[config.mk]
export PLATFORM = ihp-sg13g2
export DESIGN_NAME = nn_request_scheduler
export DESIGN_NICKNAME = d
export VERILOG_FILES = /design/src/rtl/nn_request_scheduler.sv
export SDC_FILE = /design/constraint.sdc
export NUM_CORES = 1
export LEC_CHECK = 0
export BUFFER_PORTS_ARGS = -buffer_cell sg13g2_buf_2
export CORE_AREA = 35 35 193 196
export DETAILED_ROUTE_END_ITERATION = 12
export DIE_AREA = 0 0 228 231
export MAX_ROUTING_LAYER = Metal4
export PLACE_DENSITY = 0.64
export SYNTH_ARGS = -nofsm -noshare
export SYNTH_HDL_FRONTEND = slang
export SYNTH_SLANG_ARGS = --single-unit
export TNS_END_PERCENT = 20
[constraint.sdc]
create_clock -name clk_i -period 5.97 [get_ports clk_i]
set_input_delay 0.597 -clock clk_i [delete_from_list [all_inputs] [get_ports clk_i]]
set_output_delay 0.597 -clock clk_i [all_outputs]
set_load 0.03 [all_outputs]
[src/rtl/nn_request_scheduler.sv]
// nn_request_scheduler: shares the boxcar_nn inference port between four
// push-button requesters and a periodic demo sweep. One inference is in
// flight at a time; the last completed result is held for the output logic.
module nn_request_scheduler #(
  parameter int WIDTH       = 16,
  parameter int FRAC_BITS   = 10,
  parameter int TICK_DIV    = 2_700_000,
  parameter int SWEEP_TICKS = 10,
  parameter int TIMEOUT     = 1024
) (
  input  logic             clk_i,
  input  logic             rst_i,
  input  logic [3:0]       btn_i,
  input  logic             demo_en_i,
  output logic [WIDTH-1:0] nn_x_o,
  output logic             nn_start_o,
  input  logic             nn_valid_i,
  input  logic [WIDTH-1:0] nn_y_i,
  output logic [WIDTH-1:0] y_o,
  output logic [WIDTH-1:0] x_o,
  output logic [2:0]       src_o,
  output logic             result_valid_o,
  output logic             busy_o,
  output logic             timeout_o
);

  localparam int WD_W   = (TIMEOUT > 1) ? $clog2(TIMEOUT) : 1;
  localparam int TICK_W = (TICK_DIV > 1) ? $clog2(TICK_DIV) : 1;
  localparam int SWP_W  = (SWEEP_TICKS > 1) ? $clog2(SWEEP_TICKS) : 1;

  // 1.0 in the fixed-point format; button and demo values are whole/half units
  localparam longint ONE_L = 64'sd1 <<< FRAC_BITS;
  localparam logic signed [WIDTH-1:0] DEMO_BASE_Q = WIDTH'(-3 * ONE_L);
  localparam logic signed [WIDTH-1:0] HALF_Q      = WIDTH'(ONE_L / 2);

  typedef enum logic [1:0] {ST_IDLE, ST_ISSUE, ST_WAIT, ST_DONE} state_t;

  state_t                  state_reg;
  logic [3:0]              btn_prev_reg;
  logic [3:0]              pend_btn_reg;
  logic                    pend_demo_reg;
  logic [TICK_W-1:0]       tick_reg;
  logic [SWP_W-1:0]        sweep_reg;
  logic [3:0]              idx_reg;
  logic signed [WIDTH-1:0] demo_x_reg;
  logic signed [WIDTH-1:0] cur_x_reg;
  logic [2:0]              cur_src_reg;
  logic [WD_W-1:0]         wdog_reg;
  logic [WIDTH-1:0]        y_reg;
  logic [WIDTH-1:0]        x_reg;
  logic [2:0]              src_reg;
  logic                    start_reg;
  logic                    rv_reg;
  logic                    busy_reg;
  logic                    timeout_reg;

  logic [4:0]              req;
  logic [4:0]              grant_oh;
  logic                    grant_any;
  logic                    tick_tc;
  logic signed [WIDTH-1:0] grant_x;
  logic [2:0]              grant_src;

  function automatic logic signed [WIDTH-1:0] btn_value(input logic [1:0] k);
    case (k)
      2'd0:    btn_value = WIDTH'(-2 * ONE_L);
      2'd1:    btn_value = WIDTH'(-1 * ONE_L);
      2'd2:    btn_value = WIDTH'(ONE_L);
      default: btn_value = WIDTH'(2 * ONE_L);
    endcase
  endfunction

  // Fixed priority: lowest set bit wins (btn0 highest, demo lowest), IDLE only
  assign req       = {pend_demo_reg, pend_btn_reg};
  assign grant_oh  = (state_reg == ST_IDLE) ? (req & (~req + 5'd1)) : 5'd0;
  assign grant_any = |grant_oh;
  assign tick_tc   = (tick_reg == TICK_W'(TICK_DIV - 1));

  // Value and source of the winning request
  always_comb begin
    grant_x   = demo_x_reg;
    grant_src = 3'd4;
    for (int k = 3; k >= 0; k--) begin
      if (pend_btn_reg[k]) begin
        grant_x   = btn_value(2'(k));
        grant_src = 3'(k);
      end
    end
  end

  // Button edge detect; an edge on an already-pending bit is absorbed
  always_ff @(posedge clk_i or posedge rst_i) begin
    if (rst_i) begin
      btn_prev_reg <= 4'd0;
      pend_btn_reg <= 4'd0;
    end else begin
      btn_prev_reg <= btn_i;
      pend_btn_reg <= (pend_btn_reg | (btn_i & ~btn_prev_reg)) & ~grant_oh[3:0];
    end
  end

  // Demo tick divider and demo pending bit; disabling drops any queued demo
  always_ff @(posedge clk_i or posedge rst_i) begin
    if (rst_i) begin
      tick_reg      <= '0;
      pend_demo_reg <= 1'b0;
    end else if (!demo_en_i) begin
      tick_reg      <= '0;
      pend_demo_reg <= 1'b0;
    end else begin
      tick_reg      <= tick_tc ? '0 : tick_reg + 1'b1;
      pend_demo_reg <= (pend_demo_reg | tick_tc) & ~grant_oh[4];
    end
  end

  // Sweep position advances after every SWEEP_TICKS demo grants, wrapping 12 -> 0
  always_ff @(posedge clk_i or posedge rst_i) begin
    if (rst_i) begin
      sweep_reg  <= '0;
      idx_reg    <= 4'd0;
      demo_x_reg <= DEMO_BASE_Q;
    end else if (grant_oh[4]) begin
      if (sweep_reg == SWP_W'(SWEEP_TICKS - 1)) begin
        sweep_reg <= '0;
        if (idx_reg == 4'd12) begin
          idx_reg    <= 4'd0;
          demo_x_reg <= DEMO_BASE_Q;
        end else begin
          idx_reg    <= idx_reg + 4'd1;
          demo_x_reg <= demo_x_reg + HALF_Q;
        end
      end else begin
        sweep_reg <= sweep_reg + 1'b1;
      end
    end
  end

  // Single-outstanding inference handshake with watchdog and registered outputs
  always_ff @(posedge clk_i or posedge rst_i) begin
    if (rst_i) begin
      state_reg   <= ST_IDLE;
      cur_x_reg   <= '0;
      cur_src_reg <= 3'd0;
      wdog_reg    <= '0;
      y_reg       <= '0;
      x_reg       <= '0;
      src_reg     <= 3'd0;
      start_reg   <= 1'b0;
      rv_reg      <= 1'b0;
      busy_reg    <= 1'b0;
      timeout_reg <= 1'b0;
    end else begin
      start_reg <= 1'b0;
      rv_reg    <= 1'b0;
      case (state_reg)
        ST_IDLE: begin
          if (grant_any) begin
            cur_x_reg   <= grant_x;
            cur_src_reg <= grant_src;
            start_reg   <= 1'b1;
            busy_reg    <= 1'b1;
            state_reg   <= ST_ISSUE;
          end
        end
        ST_ISSUE: begin
          wdog_reg  <= '0;
          state_reg <= ST_WAIT;
        end
        ST_WAIT: begin
          if (nn_valid_i) begin
            y_reg     <= nn_y_i;
            x_reg     <= cur_x_reg;
            src_reg   <= cur_src_reg;
            rv_reg    <= 1'b1;
            state_reg <= ST_DONE;
          end else if (wdog_reg == WD_W'(TIMEOUT - 1)) begin
            timeout_reg <= 1'b1;
            busy_reg    <= 1'b0;
            state_reg   <= ST_IDLE;
          end else begin
            wdog_reg <= wdog_reg + 1'b1;
          end
        end
        ST_DONE: begin
          busy_reg  <= 1'b0;
          state_reg <= ST_IDLE;
        end
        default: state_reg <= ST_IDLE;
      endcase
    end
  end

  assign nn_x_o         = cur_x_reg;
  assign nn_start_o     = start_reg;
  assign y_o            = y_reg;
  assign x_o            = x_reg;
  assign src_o          = src_reg;
  assign result_valid_o = rv_reg;
  assign busy_o         = busy_reg;
  assign timeout_o      = timeout_reg;

endmodule

# After elaboration in Yosys (flattened, before gate mapping)
# Index checks and enable logic that the tools add are counted.
# Widths: inputs -> output; s select.
# classes
addsub	6
multipliers	0
div	0
order_cmp	0
n_eq_ne	12
shifts	0
mux	30
n_bitwise	11
reduce_logical	11
# ops
op	n
$mux 16	5
$mux 22	2
$add 22x1->22 const B	1
$eq 22x22->1 const B	1
$mux 10	2
$pmux 10 s2	1
$add 16x11->16 const B	1
$mux 3	4
$add 10x1->10 const B	1
$eq 10x10->1 const B	1
$add 4x1->4 const B	2
$and 4x4->4	2
$eq 4x4->1 const B	2
$mux 1	8
$mux 4	2
$ne 2x2->1 const B	4
$not 4->4	2
$pmux 2 s4	1
$reduce_and 2->1	4
$mux 2	3
$reduce_and 3->1	2
$add 5x1->5 const B	1
$and 5x5->5	1
$mux 5	1
14 further kinds	16
# word_totals
register_bits	125
latchBits	0
mem_bits_rw	0
mem_bits_ro	0
input_bits	24
output_inout_bits	55
word_cells	88
mem_count	0

# Depth between registers and ports, before layout
# Gate-level depths: netlist of run 1.
# logic_depth
depth_word	7
ltp_mapped	7
ltp_nobuf	5

# Worst setup path after synthesis of run 1
# OpenSTA, ideal clock, no wires.
# synth_timing
kind	register to register
from	register tick_reg[0]
to	register tick_reg[21]
setup_time_ns	0.130
arrival_ns	1.209
required_time_ns	5.840
path_slack_ns	4.631
path_stages_with_launch	6
path_buffers	0
synth_period_minus_slack_ns	1.339
path_cell_list	dfrbpq_1 -> nand4_1 -> nor4_2 -> nand4_1 -> or3_1 -> a21oi_1
# synth_between
elab_chain_cells	3
elab_cells_between_ends	4
cone_classes	add/sub (1); eq/ne (1); mux (2)
# synth_lines
item	line_no	text
from (decl)	42	logic [TICK_W-1:0] tick_reg;
from (signal assigned)	111	tick_reg <= tick_tc ? '0 : tick_reg + 1'b1;
$add 22x1->22 / $eq 22x22->1 (equally long branches)	111, 77	
$mux 22 *	111	
$mux 22 *	107	end else if (!demo_en_i) begin
# Mark *: on every way between the ends. The rest lies on a longest branch, timed or not.
# A chain may end at the register's enable or synchronous reset.

# Worst setup path in the final report of run 1
# layout_timing
from	register pend_btn_reg[3]
to	register demo_x_reg[14]
# layout_between
elab_chain_cells	5
# layout_lines
item	line_no	text
from (decl)	40	logic [3:0] pend_btn_reg;
from (signal assigned)	98	pend_btn_reg <= (pend_btn_reg | (btn_i & ~btn_prev_reg)) & ~grant_oh[3:0];
$not 5->5	75	assign grant_oh = (state_reg == ST_IDLE) ? (req & (~req + 5'd1)) : 5'd0;
$add 5x1->5	75	
$and 5x5->5	75	
$mux 5	75	
$reduce_and 2->1 (no source line)	n/a	
to (signal assigned)	130	demo_x_reg <= demo_x_reg + HALF_Q;
to (decl)	45	logic signed [WIDTH-1:0] demo_x_reg;
# No other way between the ends.

==> metrics, run 1 <==
run status finished, violations left; violated checks fanout limit; Nets 558; drt drc 0; CP required 6.15 ns; TritonCTS clock tree built; worst vdd ir 2834 uV; leakage power 985.5 nW; clk slew on worst S/H paths around 0.030 ns; largest net degree at the start of global routing 17; Synth Flop Type dfrbpq_1; Layout area overhead 18.41%; Final Setup Violations 0; skew final 0.007759 ns; fill cell count between 1500 and 2000; RSZ-0062 raised after global routing no; port buffer count 60; syn avg cell area 18.48 um^2; Worst slew margin 83.49%; CTS Buf Count 17; Core Rows 41; TAP cells 0; # clock sinks roughly 100; GPL Wtd Cong 0.6704; Hold-fix buffers, CTS 0; Yosys top cell by area dfrbpq_1; core area 0.02447 mm^2; DR WL/cell 28.85 um; actual slew at the worst max-slew pin 0.4140 ns; 1st-pass router iterations 4; Min-Delay Path Class reg -> reg; final hold violations 0; total track usage 5.542%; via count 3315; top cell type's share of synthesized area between 50% and 60%; Root Driver buf_8; crit path kind reg -> reg; Detail Route Antenna Nets 0; Tmin final 1.669 ns; first-pass GRT wire length roughly 24 mm; Die Width 228 um; Data arrival, critical path 1.85 ns; Mapped Area 0.008092 mm^2; CTS resizes 0; number of global-route vias before repair 3442; max reg flops 22; Post-Route WL 15.75 mm; Critical Path Source Type flop; final slew viol count 0; Worst Setup SP pend_btn_reg[3]; clk buf depth 2; Fin Setup TNS 0 ns; hold_sp btn_prev_reg[0]; antenna violations before repair 0; Overflow after GRT 0; max-fanout violation count 1; via/cell ratio 6.071; fmax 599.3 MHz; initial core utilization 33.06%; DP HPWL 12.44 mm; synthesis-stage register bit count 98; ratio of cells with drive above 1 in the final layout between 10% and 20%; slowest stage delay, CP 0.39 ns; dominant cells by area after synthesis dfrbpq_1, mux2_1, o21ai_1, nand2_1, buf_1; fin cells 546; Synth Instances roughly 440; cell mode on critical path o21ai_1; Die Y around 230 um; Synth cell types 30; die area roughly 0.053 mm^2; CP endpoint kind flop; max_cap viols 0; Ports 79; clock latency on the worst-skew pair 0.30 ns; reg2reg setup slack approximately 4.3 ns; ant diodes 0; PD cells 223.9 mW/mm^2; Final Cycle Share 27.95%; slowest CP cell nand4_1; Ys Warns 1; Seq/Total Area, Yosys approximately three fifths; CP cell instances nor2_1, nand4_1, or3_1, buf_1, o21ai_1, o21ai_1; placed cells 515; Critical R2R Launch pend_btn_reg[3]; Initial DRC Count 124; setup bufs post-CTS 0; H-tree levels 4; CP max FO 8
==> metal layers <==
metal   share of wire (%)  GRT usage, %  wire (um)  vias to the layer above
Metal5                  0             -          0                        -
Metal4                1.7       0.07234        260                        0
Metal3                 46         6.533       7177                       45
Metal2                 53         9.789       8315                     1533
Metal1                  -             -          -                     1737
==> where the power goes <==
part | internal [W] | total [W] | switching, W
clock | 0.000408 | 0.000608 | 0.000199
sequential | 0.00107 | 0.00113 | 0.0000575
combinational | 0.000153 | 0.000407 | 0.000254
total | 0.00163 | 0.00215 | 0.000510
==> final cells by class <==
class	instances	area, um^2	share of cell area [%]
Inverter	29	157.9	1.647
Timing Repair Buffer	89	754.8	7.877
Tie cell	18	130.6	1.363
Multi-Input combinational cell	281	2912	30.39
Clock inverter	14	76.20	0.7953
Clock buffer	17	749.3	7.820
Sequential cell	98	4801	50.10
==> stage by stage <==
| stage | area, um^2 | setup WS, ns | hold WS (ns) | total power [W] | util [%] |
|---|---|---|---|---|---|
| finish | 9582 | 4.301 | 0.2574 | 0.002145 | 39.15 |
| global route | 9582 | 4.166 | 0.2620 | 0.002234 | 39.15 |
| CTS | 9582 | 4.316 | 0.2531 | 0.002171 | 39.15 |
| detailed placement | 8756 | 4.207 | 0.2525 | 0.001558 | 35.78 |
| global placement | 8756 | 4.235 | 0.2513 | 0.001548 | 35.78 |
| floorplan | 8216 | 3.477 | 0.2446 | 0.001398 | - |
==> synth_stat cells, types with 3 or more instances <==
library cell  number
a21o_1             4
xor2_1            11
nand2b_1          21
a22oi_1            8
and4_1             3
buf_1             27
inv_1             29
mux2_1            21
o21ai_1           37
nor4_1             8
and2_1            16
nand3_1           11
xnor2_1           11
a21oi_1           21
nor2_1            25
or2_1              5
nor2b_1            8
or3_1              5
nand2_1           34
nor3_1            13
dfrbpq_1          98
nand4_1            8
==> critical path, delay by kind of cell, from the launching register on <==
family          cells  cell delay, ns
compound gates      2            0.18
buf+inv             1            0.15
simple gates        3            0.99
flops               1            0.23
==> logic make-up (layout without fill, tap and decap cells) <==
family | Yosys count | count (layout) | share of synthesized area (%)
muxes | 21 | 21 | 4.709
AOI/OAI and AO/OA | 72 | 72 | 8.562
and+or+nand+nor | 166 | 166 | 18.77
DFF | 98 | 98 | 59.33
xor gates and xnor gates | 22 | 22 | 3.946
other | 1 | 18 | 0.08969
buffers and inverters | 58 | 149 | 4.597
==> path summary, 6_finish.rpt <==
path	end	depth (start not counted)
min in group asynchronous	result_valid_o	2
worst min-delay path	pend_btn_reg[0]	1
worst max register to register	demo_x_reg[14]	6
worst max-delay path	demo_x_reg[14]	6
worst min register to register	pend_btn_reg[0]	1
max in group asynchronous	btn_prev_reg[0]	5
==> layout by cell type, fill, tap and decap left out, drive strengths merged <==
cell    synthesis  final
and2           16     16
and3            2      2
o21ai          37     37
a221oi          2      2
nor2           25     25
nor4           10     10
or4             2      2
buf            29    106
nand3          11     11
a22oi           8      8
tielo           1     18
nand4           8      8
mux2           21     21
or3             5      5
nand2b         22     22
xnor2          11     11
a21oi          21     21
nor3           13     13
and4            3      3
dfrbpq         98     98
xor2           11     11
a21o            4      4
nand2          34     34
nor2b           8      8
nand3b          2      2
or2             5      5
inv            29     43
Note: power is estimated with default switching activity, not from simulation.
==> run 2: changes to the inputs <==
--- a/config.mk
+++ b/config.mk
@@ -10,7 +10,7 @@
 export DETAILED_ROUTE_END_ITERATION = 12
 export DIE_AREA = 0 0 228 231
 export MAX_ROUTING_LAYER = Metal4
-export PLACE_DENSITY = 0.64
+export PLACE_DENSITY = 0.66
 export SYNTH_ARGS = -nofsm -noshare
 export SYNTH_HDL_FRONTEND = slang
 export SYNTH_SLANG_ARGS = --single-unit
==> constraint.sdc (replaced) <==
create_clock -name clk_i -period 1.42 [get_ports clk_i]
set_input_delay 0.142 -clock clk_i [delete_from_list [all_inputs] [get_ports clk_i]]
set_output_delay 0.142 -clock clk_i [all_outputs]
set_load 0.03 [all_outputs]
==> run 2 against run 1 <==
Net effect:
- the run still ends with fanout limit unresolved
- maximum frequency up 30%
- worst hold slack worse by 0.22 ns
- cell area up 2.7%
- clock skew down 0.0015 ns
- first-iteration DRC count down 0.81%
- clock power rose to 4.2 times the previous value
- non-clock buffer count up 22
- cell count up 4.0%
- sequential share of layout area down 1.3 points
- sequential power rose to 4.2 times the previous value
- critical endpoint is now tick_reg[16]
- largest cell class unchanged
==> metrics, run 2 (synthesis gave the netlist of run 1 again) <==
Layout area overhead 21.57%; most common cell after layout, fill and taps aside dfrbpq_1; DR WL/cell 28.10 um (-2.6%); Root Driver buf_8; Tmin final 1.283 ns (-0.3860 ns); Die Y 231 um (unchanged); Critical R2R Launch tick_reg[0]; pre-CTS WS 0.06752 ns (-4.140 ns); fmax 779.6 MHz (+30%); max-fanout violation count 1 (unchanged); Data arrival, critical path 1.45 ns (-0.40 ns); TAP cells 0 (unchanged); clk buf depth 2 (unchanged); Die Width 228 um (unchanged); drt drc 0 (unchanged); Detail Route Antenna Nets 0 (unchanged); largest net degree at the start of global routing 17 (unchanged); hold_sp nn_y_i[13]; final worst setup slack 0.1373 ns (-4.164 ns); number of global-route vias before repair 3578 (+4.0%); most frequent cells in the layout dfrbpq_1, buf_2, inv_1, buf_1, o21ai_1; antenna violations before repair 0 (unchanged); port buffer count 60 (unchanged); Final Setup Violations 0 (unchanged); clock latency on the worst-skew pair 0.30 ns (about the same); fill cell count 1479 (-1.7%); skew final 0.006225 ns (-0.001534 ns); actual slew at the worst max-slew pin 0.3851 ns (-0.02887 ns); ant diodes 0 (unchanged); combinational power share 20.2% (+1.2 points); P_sw 0.002191 W (+330%); run status finished, violations left; CP endpoint kind flop; hold depth 2 (+1); Final Cycle Share 90.33% (+62 points); Worst slew margin 84.64% (+1.2 points); Critical Path Source Type flop; clk slew on worst S/H paths 0.03 ns (about the same); via/cell ratio 5.944 (-2.1%); Seq pwr share 51.7% (-1.0 points); initial core utilization 33.06% (unchanged); # clock sinks 98 (unchanged); 1st-pass router iterations 4 (unchanged); Post-Route WL 15.96 mm (+1.3%); PD cells 926.2 mW/mm^2 (+310%); CP max FO 8 (unchanged); RSZ-0062 raised after global routing no; clock network power share 28.1% (-0.2 points); P_int 0.006919 W (+320%); Nets 580 (+3.9%); total track usage 5.547% (about the same); DP HPWL 12.56 mm (+0.96%); crit path kind reg -> reg; Crit Reg-Reg Endpoint tick_reg[16]; leakage power 975.1 nW (-1.1%); CTS Buf Count 17 (unchanged); ratio of cells with drive above 1 in the final layout 16.02% (+1.4 points); Overflow after GRT 0 (unchanged); violated checks fanout limit; CP required 1.59 ns (-4.56 ns); Min-Delay Path Class in -> reg; Initial DRC Count 123 (-0.81%); final hold violations 0 (unchanged); via count 3376 (+1.8%); final slew viol count 0 (unchanged); max reg flops 22 (unchanged); core area 0.02447 mm^2 (unchanged); H-tree levels 4 (unchanged); reg2reg setup slack 0.14 ns (-4.16 ns); GPL Wtd Cong 0.6637 (-1.0%); R2R depth 6 (unchanged); Ports 79 (unchanged); TritonCTS clock tree built; first-pass GRT wire length 24.47 mm (+1.6%); die area 0.05267 mm^2 (unchanged); Worst Hold End y_o[13]; Fin Setup TNS 0 ns (unchanged); Core Rows 41 (unchanged); Net Sw Frac 24.05% (+0.28 points); worst vdd ir 13200 uV (+370%); max_cap viols 0 (unchanged)
run 2: area by class of cell:
| type | count | area, um^2 | area share [%] |
|---|---|---|---|
| Sequential cell | 98 | 4801 | 48.80 |
| Multi-Input combinational cell | 281 | 2934 | 29.82 |
| Timing Repair Buffer | 111 | 987.0 | 10.03 |
| Clock buffer | 17 | 749.3 | 7.617 |
| Inverter | 29 | 159.7 | 1.623 |
| Tie cell | 18 | 130.6 | 1.328 |
| Clock inverter | 14 | 76.20 | 0.7746 |
run 2: repair_timing:
| action | CTS | global route |
|---|---|---|
| hold buffers | 4 | 2 |
| gates resized for setup | 0 | 3 |
| setup buffers | 0 | 0 |
| setup endpoints to repair | 0 | 16 |
| hold endpoints to repair | 4 | 2 |
run 2: layer usage:
| layer | wire length (um) | vias up | global-route usage (%) |
|---|---|---|---|
| Metal5 | 0 | - | - |
| Metal4 | 124 | 0 | 0 |
| Metal3 | 6910 | 31 | 6.442 |
| Metal2 | 8925 | 1562 | 9.990 |
| Metal1 | - | 1783 | - |
run 2: worst max-delay path: stages (launching register included):
cell and delay (ns):
dfrbpq_1 0.23, nand4_1 0.17, nor4_2 0.20, buf_1 0.20
nand2_1 0.14, or3_1 0.15, a21oi_1 0.07
run 2: power by group through the flow:
stage	logic [W]	clock network (W)	registers, W
3_5_place_dp	0.00185	0	0.00474
3_3_place_gp	0.00183	0	0.00472
6_report	0.00184	0.00256	0.00471
2_1_floorplan	0.000750	0	0.00511
4_1_cts	0.00186	0.00260	0.00471
5_1_grt	0.00201	0.00271	0.00476
run 2: how the worst max path moves through the flow:
| stage | start | endpoint | depth (start not counted) |
|---|---|---|---|
| after floorplan | tick_reg[0] | tick_reg[21] | 5 |
| after global placement | tick_reg[0] | tick_reg[9] | 7 |
| after CTS | tick_reg[14] | tick_reg[21] | 5 |
| after detailed placement | tick_reg[14] | tick_reg[21] | 5 |
| after global routing | tick_reg[0] | tick_reg[16] | 6 |
| final | tick_reg[0] | tick_reg[16] | 6 |
run 2: per-stage QoR:
stage	instance area [um^2]	hold WS, ns	cells	total power, W	util [%]
3_5_place_dp	8892	0.2453	531	0.006587	36.33
3_3_place_gp	8892	0.2445	531	0.006547	36.33
6_report	9838	0.04091	568	0.009111	40.20
5_1_grt	9838	0.004227	568	0.009475	40.20
4_1_cts	9783	0.01796	566	0.009180	39.97
2_1_floorplan	8217	0.1742	455	0.005865	-
